`config.mk`:
```
export PLATFORM = asap7
export DESIGN_NAME = ysyx_22040210_div_ctrl
export DESIGN_NICKNAME = d
export VERILOG_FILES = /design/src/rtl/ysyx_22040210_div_ctrl_pkg.sv /design/src/rtl/ysyx_22040210_div_fixup.sv /design/src/rtl/ysyx_22040210_div_ctrl.sv
export SDC_FILE = /design/constraint.sdc
export NUM_CORES = 1
export LEC_CHECK = 0
export ABC_AREA = 0
export BUFFER_PORTS_ARGS = -buffer_cell BUFx2_ASAP7_75t_R
export CELL_PAD_IN_SITES_DETAIL_PLACEMENT = 0
export CELL_PAD_IN_SITES_GLOBAL_PLACEMENT = 1
export CORE_UTILIZATION = 47
export CORNER = TC
export DETAILED_ROUTE_END_ITERATION = 7
export HOLD_SLACK_MARGIN = 3.0
export PLACE_DENSITY = 0.95
export SYNTH_ARGS = -nofsm -noshare
export SYNTH_HDL_FRONTEND = slang
export SYNTH_SLANG_ARGS = --single-unit
```
`constraint.sdc`:
```
# times in ps, capacitances in fF
create_clock -name clk -period 1670 [get_ports clk]
set_clock_uncertainty 20 [all_clocks]
set_input_delay 83.5 -clock clk [delete_from_list [all_inputs] [get_ports clk]]
set_output_delay 83.5 -clock clk [all_outputs]
set_load 0.5 [all_outputs]
```
`src/rtl/ysyx_22040210_div_ctrl_pkg.sv`:
```
// ysyx_22040210_div_ctrl_pkg: op codes, FSM states and op decode helpers shared by the divider controller.
package ysyx_22040210_div_ctrl_pkg;
  localparam int XLEN = 64;
  localparam logic [1:0] OP_DIV  = 2'd0;
  localparam logic [1:0] OP_DIVU = 2'd1;
  localparam logic [1:0] OP_REM  = 2'd2;
  localparam logic [1:0] OP_REMU = 2'd3;
  typedef enum logic [2:0] {S_IDLE, S_ISSUE, S_WAIT, S_DONE, S_DRAIN} state_e;
  function automatic logic op_signed(input logic [1:0] op);
    return (op == OP_DIV) | (op == OP_REM);
  endfunction
  function automatic logic op_rem(input logic [1:0] op);
    return (op == OP_REM) | (op == OP_REMU);
  endfunction
endpackage

```
`src/rtl/ysyx_22040210_div_fixup.sv`:
```
// ysyx_22040210_div_fixup: operand extension/magnitude, zero-divisor and overflow detection, result sign fix-up.
module ysyx_22040210_div_fixup
  import ysyx_22040210_div_ctrl_pkg::*;
#(
  parameter int WIDTH = XLEN
) (
  input  logic [1:0]       op_i,
  input  logic             word_i,
  input  logic [WIDTH-1:0] src1_i,
  input  logic [WIDTH-1:0] src2_i,
  output logic [WIDTH-1:0] dividend_o,
  output logic [WIDTH-1:0] divisor_o,
  output logic             neg_q_o,
  output logic             neg_r_o,
  output logic             special_o,
  output logic [WIDTH-1:0] special_res_o,
  input  logic             rem_i,
  input  logic             word_res_i,
  input  logic             neg_q_i,
  input  logic             neg_r_i,
  input  logic [WIDTH-1:0] quotient_i,
  input  logic [WIDTH-1:0] remainder_i,
  output logic [WIDTH-1:0] result_o
);
  function automatic logic [WIDTH-1:0] wext(input logic w, input logic [WIDTH-1:0] v);
    return w ? {{(WIDTH-32){v[31]}}, v[31:0]} : v;
  endfunction
  logic             sgn, s1, s2, div0, ovf;
  logic [WIDTH-1:0] a, b, min_v, sp_sel, fsel, fval;
  assign sgn = op_signed(op_i);
  assign a = word_i ? {{(WIDTH-32){sgn & src1_i[31]}}, src1_i[31:0]} : src1_i;
  assign b = word_i ? {{(WIDTH-32){sgn & src2_i[31]}}, src2_i[31:0]} : src2_i;
  // most negative value of the operating width, already sign-extended for W forms
  assign min_v = word_i ? {{(WIDTH-31){1'b1}}, 31'b0} : {1'b1, {(WIDTH-1){1'b0}}};
  assign s1 = sgn & a[WIDTH-1];
  assign s2 = sgn & b[WIDTH-1];
  assign dividend_o = s1 ? -a : a;
  assign divisor_o = s2 ? -b : b;
  assign neg_q_o = s1 ^ s2;
  assign neg_r_o = s1;
  assign div0 = b == '0;
  assign ovf = sgn & (a == min_v) & (b == '1);
  assign special_o = div0 | ovf;
  assign sp_sel = op_rem(op_i) ? (div0 ? a : '0) : (div0 ? '1 : a);
  assign special_res_o = wext(word_i, sp_sel);
  assign fsel = rem_i ? remainder_i : quotient_i;
  assign fval = (rem_i ? neg_r_i : neg_q_i) ? -fsel : fsel;
  assign result_o = wext(word_res_i, fval);
endmodule

```
`src/rtl/ysyx_22040210_div_ctrl.sv`:
```
// ysyx_22040210_div_ctrl: MDU-side initiator for the unsigned divider; one op in flight,
// local handling of zero divisor and signed overflow, flush drains any outstanding divider result.
module ysyx_22040210_div_ctrl
  import ysyx_22040210_div_ctrl_pkg::*;
#(
  parameter int WIDTH = XLEN
) (
  input  logic             clk,
  input  logic             rst,
  input  logic             mdu_valid_i,
  output logic             mdu_ready_o,
  input  logic [1:0]       mdu_op_i,
  input  logic             mdu_word_i,
  input  logic [WIDTH-1:0] mdu_src1_i,
  input  logic [WIDTH-1:0] mdu_src2_i,
  input  logic             flush_i,
  output logic             result_valid_o,
  input  logic             result_ready_i,
  output logic [WIDTH-1:0] result_o,
  output logic             mdu_busy_o,
  output logic             div_datavalid_o,
  output logic [WIDTH-1:0] div_dividend_o,
  output logic [WIDTH-1:0] div_divisor_o,
  output logic             div_ready_o,
  input  logic             div_doing_i,
  input  logic             div_qrvalid_i,
  input  logic [WIDTH-1:0] div_quotient_i,
  input  logic [WIDTH-1:0] div_remainder_i
);
  state_e           state_q, state_d;
  logic [WIDTH-1:0] dividend_q, dividend_d, divisor_q, divisor_d, result_q, result_d;
  logic             rem_q, rem_d, word_q, word_d, neg_q_q, neg_q_d, neg_r_q, neg_r_d;
  logic [WIDTH-1:0] fx_dividend, fx_divisor, fx_special_res, fx_result;
  logic             fx_neg_q, fx_neg_r, fx_special, accept;
  ysyx_22040210_div_fixup #(.WIDTH(WIDTH)) u_fixup (
    .op_i          (mdu_op_i),
    .word_i        (mdu_word_i),
    .src1_i        (mdu_src1_i),
    .src2_i        (mdu_src2_i),
    .dividend_o    (fx_dividend),
    .divisor_o     (fx_divisor),
    .neg_q_o       (fx_neg_q),
    .neg_r_o       (fx_neg_r),
    .special_o     (fx_special),
    .special_res_o (fx_special_res),
    .rem_i         (rem_q),
    .word_res_i    (word_q),
    .neg_q_i       (neg_q_q),
    .neg_r_i       (neg_r_q),
    .quotient_i    (div_quotient_i),
    .remainder_i   (div_remainder_i),
    .result_o      (fx_result)
  );
  assign mdu_ready_o = (state_q == S_IDLE) & ~flush_i;
  assign accept = mdu_valid_i & mdu_ready_o;
  assign mdu_busy_o = state_q != S_IDLE;
  assign result_valid_o = state_q == S_DONE;
  assign result_o = result_q;
  assign div_dividend_o = dividend_q;
  assign div_divisor_o = divisor_q;
  always_comb begin
    state_d = state_q;
    dividend_d = dividend_q;
    divisor_d = divisor_q;
    result_d = result_q;
    rem_d = rem_q;
    word_d = word_q;
    neg_q_d = neg_q_q;
    neg_r_d = neg_r_q;
    div_datavalid_o = 1'b0;
    div_ready_o = 1'b0;
    case (state_q)
      S_IDLE: if (accept) begin
        rem_d = op_rem(mdu_op_i);
        word_d = mdu_word_i;
        neg_q_d = fx_neg_q;
        neg_r_d = fx_neg_r;
        result_d = fx_special ? fx_special_res : result_q;
        dividend_d = fx_special ? dividend_q : fx_dividend;
        divisor_d = fx_special ? divisor_q : fx_divisor;
        state_d = fx_special ? S_DONE : S_ISSUE;
      end
      S_ISSUE: begin
        // hold the request back while a stale result or busy divider is still visible
        div_datavalid_o = ~div_qrvalid_i & ~div_doing_i;
        state_d = div_datavalid_o ? (flush_i ? S_DRAIN : S_WAIT) : (flush_i ? S_IDLE : S_ISSUE);
      end
      S_WAIT: begin
        div_ready_o = div_qrvalid_i;
        result_d = (div_qrvalid_i & ~flush_i) ? fx_result : result_q;
        state_d = div_qrvalid_i ? (flush_i ? S_IDLE : S_DONE) : (flush_i ? S_DRAIN : S_WAIT);
      end
      S_DONE: state_d = (flush_i | result_ready_i) ? S_IDLE : S_DONE;
      S_DRAIN: begin
        div_ready_o = div_qrvalid_i;
        state_d = div_qrvalid_i ? S_IDLE : S_DRAIN;
      end
      default: state_d = S_IDLE;
    endcase
  end
  always_ff @(posedge clk or posedge rst) begin
    if (rst) begin
      state_q <= S_IDLE;
      dividend_q <= '0;
      divisor_q <= '0;
      result_q <= '0;
      rem_q <= 1'b0;
      word_q <= 1'b0;
      neg_q_q <= 1'b0;
      neg_r_q <= 1'b0;
    end else begin
      state_q <= state_d;
      dividend_q <= dividend_d;
      divisor_q <= divisor_d;
      result_q <= result_d;
      rem_q <= rem_d;
      word_q <= word_d;
      neg_q_q <= neg_q_d;
      neg_r_q <= neg_r_d;
    end
  end
endmodule

```
==> results of run 1 <==
## critical path, delay by kind of cell
kind | cells | cell delay (ps)
buffers and inverters | 4 | 297
AND/OR/NAND/NOR | 5 | 242
AO/OA/AOI/OAI | 3 | 111
## stage by stage
step                instances  hold slack, ps  power [mW]
floorplan                2366            35.1       0.444
finish                   2909            14.0       0.674
global placement         2877            37.8       0.531
detailed placement       2877            38.1       0.534
CTS                      2909            10.3       0.676
global route             2909            13.8       0.698
## where the power goes
group	switching [mW]	internal (mW)
logic	0.152	0.176
registers	0.0190	0.185
clock network	0.0631	0.0793
total	0.234	0.440
## flip-flops by register name (all words and copies together) (netlist names)
signal	count
div_dividend_o	64
div_divisor_o	64
result_o	64
state_q	3
neg_q_q	1
neg_r_q	1
rem_q	1
word_q	1
## worst paths after layout
check | from | to | slack (ps) | depth (start not counted)
setup / recovery | mdu_word_i | div_divisor_o[63] | 913 | 12
hold / removal | rst | div_divisor_o[53] | 14 | 2
min in group clk | flush_i | state_q[1] | 18 | 3
setup reg to reg | rem_q | result_o[39] | 1012 | 10
max in group asynchronous | rst | neg_r_q | 1421 | 3
hold reg to reg | result_o[0] | result_o[0] | 38 | 1
## layout by cell type (no fill, tap or decap), types with 4 or more instances in the layout
master	n
OR5x1	13
BUFx3	12
NOR3x1	7
NOR2x1	56
MAJx2	22
XNOR2x2	84
AO32x1	5
AND5x1	8
OAI21x1	36
AO22x2	20
INVx1	223
BUFx2	462
OA22x2	11
OA31x2	9
AOI21x1	73
AND4x1	18
OA211x2	40
AO221x1	4
NAND2x1	113
XOR2x2	72
OR4x1	71
AO22x1	6
BUFx16f	16
AND3x1	41
OA21x2	185
INVx5	4
NAND3x1	4
OR2x2	105
AO21x1	325
AND2x2	140
OR3x1	119
TIEHIx1	199
DFFASRHQNx1	199
## Yosys cell counts, types with 13 or more instances
library cell and count:
OR3x1 119, AND4x1 18, OR2x2 105, AND2x2 140, BUFx2 128, OA21x2 185
INVx1 226, XNOR2x2 84, DFFASRHQNx1 199, NAND2x1 113, OR4x1 71, OA211x2 40
AOI21x1 73, OR5x1 13, AND3x1 41, XOR2x2 72, OAI21x1 36, MAJx2 22
NOR2x1 56, AO22x2 20, AO21x1 325
## per-layer routing
metal,part of all wire [%],up-vias
M4,14,272
M7,0,-
M6,0.040,0
M5,3.6,4
M2,36,12149
M3,47,1706
M1,-,8339
## cells by family (layout without fill, tap and decap cells)
kind of cell	after synthesis	after routing	synth area share, %
adders and majority gates	22	22	1.10
AOI/OAI and AO/OA	726	726	28.6
other	1	199	0.0166
xor gates and xnor gates	156	156	9.51
buffers and inverters	365	734	7.83
and+or+nand+nor	699	699	24.3
DFF	199	199	28.7
## area by class of cell
| cell class | count | area [um^2] |
|---|---|---|
| fill | 2970 | 245 |
| multi-input combinational | 1603 | 167 |
| sequential | 199 | 75.4 |
| timing repair buffer | 476 | 35.0 |
| inverter | 226 | 9.99 |
| tie | 199 | 8.70 |
| clock buffer | 20 | 5.89 |
| tap | 174 | 5.07 |
| clock inverter | 12 | 2.11 |
==> reports/metrics.csv, run 1 <==
stage,metric,value,unit
synthesis,Avg Inst Size Synth,0.121,um^2
timing,Setup-failing EPs final,0,
timing,Max Clk Rate,1320,MHz
clock_tree,"CTS clk-pin slew, worst paths",14,ps
synthesis,Yosys top cell area share,28.7,%
floorplanning,Site Rows,87,
place,I/O Buffers,462,
global_routing,number of global-route vias before repair,20248,
synthesis,Seq cells post-synth,199,
timing,setup TNS,0,ps
timing,PnR worst setup slack,913,ps
clock_tree,clock tree from TritonCTS,built,
finish,Final #Nets,2988,
route,M3 wire length,3.48,mm
synthesis,Yosys top cell by area,DFFASRHQNx1,
setup_path,Worst Setup End Kind,flop,
setup_path,Startpoint Class,input pin,
timing,min Tclk post-route,757,ps
global_routing,total congestion overflow,0,
timing,Worst-Margin Slew,303,ps
setup_path,CP cell instances,"BUFx2, INVx3, BUFx3, NAND2x1, OR5x1, OAI21x1, AND4x1, NOR2x2, AND2x2, BUFx3, OA211x2, AOI21x1",
route,Vias/cell,7.72,
setup_path,CP required,1698,ps
clock_tree,htree depth,4,
route,Post-DRT Antenna Nets,0,
place,Routability Congestion,0.602,
power_and_ir_drop,Max VDD drop,938,uV
synthesis,ranking of synthesized cells by area,"DFFASRHQNx1 (29%), AO21x1 (11%), OA21x2 (7.2%), XNOR2x2 (5.1%), AND2x2 (4.7%)",
floorplanning,Core Region,554,um^2
clock_tree,post-CTS sizing,0,
synthesis,Netlist Area Pre-Place,263,um^2
clock_tree,Post-CTS Hold Fix Bufs,0,
timing,Slew headroom,5.38,%
floorplanning,die width,25.7,um
power_and_ir_drop,Power Density,2180,mW/mm^2
setup_path,CP max stage cell,BUFx3,
place,DP Area,301,um^2
floorplanning,Initial Util,47.5,%
route,wire length on M4,1.01,mm
finish,fin util,55.8,%
setup_path,max incr delay on CP,95,ps
finish,design area,309,um^2
timing,final count of hold timing violations,0,
timing,RSZ-0062 raised after global routing,no,
clock_tree,CTS sink cnt,199,
place,DP HPWL,5.94,mm
floorplanning,Die Span Y,25.7,um
outcome,run status,completed,
place,pre-CTS WS,847,ps
synthesis,top_reg_cell synth,DFFASRHQNx1,
setup_path,cell mode on critical path,BUFx3,
global_routing,GRT M4 Usage,5.43,%
route,Pre-antenna DRT Iters,4,
run,Max Cap Viol,0,
global_routing,Total GRT Usage,13.2,%
clock_tree,Root Buffer,BUFx8,
worst_hold_path,Hold Path Class,in2async,
global_routing,largest net degree at the start of global routing,112,
finish,# diodes,0,
global_routing,grt M3 use,25.6,%
floorplanning,boundary pin count,463,
route,via count,22470,
route,M2 wire length,2.66,mm
clock_tree,CTS Buf Count,17,
setup_path,critical path type,in2reg,
route,final WL,7.42,mm
route,Starting DRT DRC Count,616,
synthesis,Syn Inst Count,2168,
clock_tree,clock latency on the worst-skew pair,84,ps
timing,final slew viol count,0,
synthesis,yosys warns,1,
clock_tree,Post-CTS Setup Repair Bufs,0,
global_routing,first-pass GRT wire length,11.2,mm
timing,period utilization,45.3,%
setup_path,Worst Path Arrival,786,ps
synthesis,post-synthesis async set-or-reset flop share,100,%
finish,share of layout cells above drive strength 1,44.2,%
synthesis,post-synthesis cell type count,42,
synthesis,sequential share of the synthesized area,28.7,%
setup_path,CP max FO,75,
power_and_ir_drop,Pleak,233,nW
route,# DRC,0,
finish,Layout area overhead,17.5,%
global_routing,M2 Usage GRT,30.5,%
route,wire per inst,2.55,um
clock_tree,CTS Buffer Depth,2,
global_routing,most used routing layer,M2,
floorplanning,Die Area,659,um^2
No activity file was read; power rests on OpenSTA's default activity.
==> run 2: changes to the inputs <==
Settings changed: CORE_UTILIZATION 47 to 43, PLACE_DENSITY 0.95 to 0.89.
Clock period 1670 ps to 760 ps, I/O delays scaled along.
==> reports/metrics.csv, run 2 (synthesized netlist as in run 1, its figures left out) <==
stage,metric,value,unit
global_routing,number of global-route vias before repair,20911,
finish,most frequent cells in the layout,"BUFx2 (583), AO21x1 (325), INVx1 (223), DFFASRHQNx1 (199), TIEHIx1 (199)",
timing,Setup-failing EPs final,0,
place,DP Area,303,um^2
global_routing,total congestion overflow,0,
clock_tree,post-CTS sizing,0,
power_and_ir_drop,Pleak,243,nW
setup_path,reg2reg start,rem_q,
global_routing,largest net degree at the start of global routing,133,
outcome,run status,completed,
clock_tree,CTS sink cnt,199,
finish,Multi-input gate area,167,um^2
finish,design area,319,um^2
route,Pre-antenna DRT Iters,4,
route,Vias/cell,7.64,
timing,Max Clk Rate,1590,MHz
clock_tree,clock tree from TritonCTS,built,
route,Post-DRT Antenna Nets,0,
floorplanning,Core Region,606,um^2
setup_path,Critical Path Start,rem_q,
finish,FILL cells,3243,
place,Routability Congestion,0.609,
setup_path,Reg2Reg Depth,10,
finish,fin util,52.5,%
finish,share of layout cells above drive strength 1,46.6,%
timing,setup TNS,0,ps
setup_path,Startpoint Class,flop,
power_and_ir_drop,Power Density,4690,mW/mm^2
setup_path,Critical path destination,result_o[33],
route,final WL,7.75,mm
clock_tree,"CTS clk-pin slew, worst paths",18,ps
timing,period utilization,82.7,%
clock_tree,CTS Buf Count,17,
setup_path,critical path type,reg2reg,
place,DP HPWL,6.16,mm
setup_path,CP max FO,111,
power_and_ir_drop,Tot Pwr,1.50,mW
finish,"commonest non-fill, non-tap cell in the layout",BUFx2,
clock_tree,CTS Buffer Depth,2,
timing,final count of hold timing violations,0,
finish,Layout area overhead,21.0,%
setup_path,CP required,800,ps
timing,Slew headroom,10.3,%
finish,Sequential Area,75.4,um^2
clock_tree,Root Buffer,BUFx8,
clock_tree,Post-CTS Setup Repair Bufs,0,
timing,RSZ-0062 raised after global routing,no,
clock_tree,clock latency on the worst-skew pair,82,ps
floorplanning,Site Rows,91,
floorplanning,Initial Util,43.4,%
timing,Worst-Margin Slew,287,ps
worst_hold_path,Hold Path Class,in2reg,
route,Starting DRT DRC Count,597,
finish,Final #Nets,3114,
setup_path,Worst Path Arrival,668,ps
clock_tree,htree depth,4,
floorplanning,Die Span Y,26.7,um
floorplanning,boundary pin count,463,
place,I/O Buffers,462,
route,via count,23244,
timing,final slew viol count,0,
finish,# diodes,0,
route,wire per inst,2.55,um
global_routing,Total GRT Usage,12.8,%
power_and_ir_drop,Max VDD drop,2210,uV
route,# DRC,0,
setup_path,Worst Setup End Kind,flop,
floorplanning,Die Area,715,um^2
setup_path,Reg2Reg Setup Slack,131,ps
timing,min Tclk post-route,629,ps
floorplanning,die width,26.7,um
setup_path,FF-to-FF End,result_o[33],
global_routing,first-pass GRT wire length,11.6,mm
run,Max Cap Viol,0,
-- run 2: cell count changes in the layout (fill, tap and decap cells not counted) --
cell | before | now
BUFx10 | 2 | 5
BUFx2 | 462 | 583
BUFx3 | 12 | 14
BUFx6f | 2 | 5
BUFx8 | 2 | 3
CKINVDCx5p33 | 3 | 1
CKINVDCx6p67 | 1 | 0
INVx5 | 4 | 1
INVx6 | 0 | 2
INVx8 | 1 | 0
-- run 2: routing by layer --
metal  vias to the layer above  wire length, um  track usage (%)
M1                        8590                -                -
M2                       12539             2730             30.1
M3                        1838             3640             25.1
M4                         277             1080             4.28
M5                           0              294             3.19
M6                           0                0                0
M7                           -                0                0
-- run 2: what timing repair did --
action                     CTS  global route
setup endpoints to repair    0             0
hold endpoints to repair   157             0
hold buffers               119             0
-- run 2: cell type report --
type,count,area share [%]
Timing Repair Buffer,602,14.0
Multi-Input combinational cell,1603,52.5
Inverter,226,3.13
Clock inverter,7,0.284
Tie cell,199,2.73
Tap cell,182,1.67
Sequential cell,199,23.7
Clock buffer,24,2.01
-- run 2: worst min path at each step --
| stage | from | end | slack, ps | cells past startpoint |
|---|---|---|---|---|
| after floorplan | flush_i | state_q[0] | 26 | 2 |
| after CTS | mdu_src2_i[16] | div_divisor_o[16] | 3 | 5 |
| final | mdu_src1_i[4] | div_dividend_o[4] | 8 | 5 |
| after global routing | mdu_src2_i[29] | div_divisor_o[29] | 4 | 4 |
| after detailed placement | result_o[13] | result_o[13] | 38 | 1 |
| after global placement | div_divisor_o[55] | div_divisor_o[55] | 37 | 1 |
-- run 2: worst max-delay path, stage by stage, from the launching register on --
cell and delay (ps):
DFFASRHQNx1 72, BUFx6f 44, AND2x2 53, AO21x1 31, OR5x1 92, OR4x1 72
NAND3x1 32, AO31x2 68, AO21x1 33, AND3x1 25, AO21x1 16
-- run 2: report_power, final --
group	leakage [nW]	internal [mW]	switching (mW)
Combinational	198	0.394	0.341
Clock	10.8	0.182	0.130
Sequential	34.9	0.406	0.0425
Total	243	0.982	0.513
-- run 2: through the flow --
stage	cells	hold slack, ps	setup slack (ps)
2_1_floorplan	2366	26.5	157
3_3_place_gp	2892	37.2	145
3_5_place_dp	2892	38.3	137
4_1_cts	3042	3.19	150
5_1_grt	3042	4.30	119
6_report	3042	7.71	131
==> run 3: changes to the inputs <==
Settings changed: ABC_AREA 0 to 1, CORE_UTILIZATION 43 to 44, PLACE_DENSITY 0.89 to 0.9.
Clock period 760 ps to 595 ps, I/O delays scaled along.
==> reports/metrics.csv, run 3 <==
stage,metric,value,unit
place,DP HPWL,7.14,mm
synthesis,commonest cells in the netlist,"NOR2x1 (426), INVx1 (420), NAND2x1 (404)",
worst_hold_path,hold_sp,mdu_src2_i[51],
place,Inst Count DP,3541,
clock_tree,clock latency on the worst-skew pair,87,ps
power_and_ir_drop,Max VDD drop,3480,uV
global_routing,largest net degree at the start of global routing,96,
finish,share of layout cells above drive strength 1,34.6,%
clock_tree,CTS Buffer Depth,2,
setup_path,reg2reg start,rem_q,
finish,# diodes,0,
place,Routability Congestion,0.635,
floorplanning,Site Rows,97,
route,Pre-antenna DRT Iters,4,
synthesis,post-synthesis cell type count,34,
floorplanning,Initial Util,44.4,%
route,final WL,9.20,mm
route,# DRC,0,
worst_hold_path,Hold EP,div_divisor_o[51],
floorplanning,Die Span Y,28.4,um
synthesis,post-synthesis async set-or-reset flop share,100,%
clock_tree,clock tree from TritonCTS,built,
setup_path,CP max FO,52,
route,Starting DRT DRC Count,484,
place,DP Area,350,um^2
route,wire length on M4,1.08,mm
route,M2 wire length,3.26,mm
finish,design area,386,um^2
synthesis,yosys warns,1,
route,via count,27103,
global_routing,number of global-route vias before repair,24928,
floorplanning,Core Region,690,um^2
timing,PnR worst setup slack,-5.58,ps
setup_path,CP max stage cell,DFFASRHQNx1,
setup_path,critical path type,reg2reg,
synthesis,Seq cells post-synth,199,
timing,min Tclk post-route,601,ps
route,wire per inst,2.33,um
timing,Setup-failing EPs final,12,
setup_path,cell mode on critical path,NOR2x1,
synthesis,Syn Inst Count,2734,
synthesis,sequential share of the synthesized area,24.6,%
setup_path,FF-to-FF End,result_o[53],
finish,Layout area overhead,25.8,%
finish,fin util,55.9,%
power_and_ir_drop,Tot Pwr,3.08,mW
route,Post-DRT Antenna Nets,0,
global_routing,first-pass GRT wire length,13.7,mm
floorplanning,boundary pin count,463,
global_routing,Total GRT Usage,13.6,%
timing,Worst-Margin Slew,262,ps
setup_path,CP cell instances,"BUFx10, NOR2x1, NOR2x1, NOR2x1, NAND2x1, NOR2x1, NAND3x1, OAI21x1, NAND2x1, AOI21x1, BUFx6f, AOI21x1, OAI21x1, BUFx2",
global_routing,total congestion overflow,0,
clock_tree,Post-CTS Setup Repair Bufs,0,
synthesis,Netlist Area Pre-Place,307,um^2
timing,Max Clk Rate,1670,MHz
clock_tree,htree depth,4,
finish,Final #Nets,3951,
setup_path,Worst Setup End Kind,flop,
finish,Layout Cells excl Fill,3941,
setup_path,Reg2Reg Setup Slack,-6,ps
finish,most frequent cells in the layout,"BUFx2 (830), NOR2x1 (426), INVx1 (416), NAND2x1 (404), AO21x1 (252)",
setup_path,Reg2Reg Depth,14,
run,Max Cap Viol,0,
timing,period utilization,101,%
synthesis,ranking of synthesized cells by area,"DFFASRHQNx1 (25%), NOR2x1 (12%), NAND2x1 (12%), OAI21x1 (8.0%), AO21x1 (7.2%)",
worst_hold_path,Hold Path Class,in2reg,
floorplanning,Die Area,806,um^2
power_and_ir_drop,Power Density,7990,mW/mm^2
setup_path,Worst Path Arrival,660,ps
floorplanning,die width,28.4,um
timing,final count of hold timing violations,0,
clock_tree,CTS Buf Count,17,
worst_hold_path,hold depth,5,
power_and_ir_drop,Pleak,279,nW
finish,"commonest non-fill, non-tap cell in the layout",BUFx2,
timing,hold slack,4.42,ps
setup_path,CP required,654,ps
clock_tree,CTS sink cnt,199,
place,I/O Buffers,462,
route,M3 wire length,4.42,mm
synthesis,Avg Inst Size Synth,0.112,um^2
setup_path,Startpoint Class,flop,
setup_path,max incr delay on CP,71,ps
synthesis,top_reg_cell synth,DFFASRHQNx1,
place,pre-CTS WS,48.6,ps
synthesis,"count leader, synth",NOR2x1,
timing,final slew viol count,0,
clock_tree,Root Buffer,BUFx8,
timing,Slew headroom,18.2,%
timing,setup TNS,-36.2,ps
outcome,run status,finished with violations,
route,Vias/cell,6.88,
clock_tree,"CTS clk-pin slew, worst paths",19,ps
synthesis,Yosys top cell area share,24.6,%
outcome,failing checks,setup timing,
synthesis,Yosys top cell by area,DFFASRHQNx1,
## run 3: layer usage
metal | track usage, % | vias to the layer above | share of wire, %
M3 | 27.6 | 1914 | 48
M2 | 31.1 | 14530 | 35
M4 | 3.61 | 334 | 12
M5 | 4.12 | 6 | 4.7
M1 | - | 10317 | -
M7 | 0 | - | 0
M6 | 0 | 2 | 0.011
## run 3: worst max path at each step
stage          slack [ps]  startpoint                end  cells past startpoint
5_1_grt              -0.5       rem_q       result_o[61]                     14
6_report               -6       rem_q       result_o[53]                     14
2_1_floorplan         118       rem_q       result_o[11]                     13
3_3_place_gp           58       rem_q       result_o[49]                     13
3_5_place_dp           49  mdu_word_i  div_divisor_o[61]                     15
4_1_cts                28       rem_q       result_o[56]                     14
## run 3: critical path, delay by kind of cell (launching register included)
| kind | cells | cell delay (ps) |
|---|---|---|
| buffers and inverters | 3 | 103 |
| flip-flops | 1 | 71 |
| AO/OA/AOI/OAI | 4 | 104 |
| AND/OR/NAND/NOR | 7 | 237 |
## run 3: timing repair
item | CTS | global route
hold buffers | 368 | 0
endpoints found under the hold margin | 250 | 0
setup endpoints to repair | 0 | 22
## run 3: final cells by class
type                    instances  area, um^2
fillers                      3926         304
repair buffers                868        65.0
tie cells                     199        8.70
multi-input cells            1975         202
flip-flops and latches        199        75.4
well taps                     243        7.09
clock buffers                  19        5.55
clock inverters                13        3.19
inverters                     425        18.8
## run 3: kinds of logic after synthesis
| kind of cell | share of synthesized area [%] |
|---|---|
| AOI/OAI and AO/OA | 24.7 |
| buffers and inverters | 9.53 |
| adders and majority gates | 0.770 |
| xor gates and xnor gates | 7.17 |
| other | 0.0143 |
| DFF | 24.6 |
| and+or+nand+nor | 33.3 |
## run 3: power by group
part	switching, mW	internal (mW)	leakage, nW
Combinational	1.06	0.835	234
Clock	0.197	0.216	11.1
Sequential	0.125	0.652	33.4
Total	1.38	1.70	279
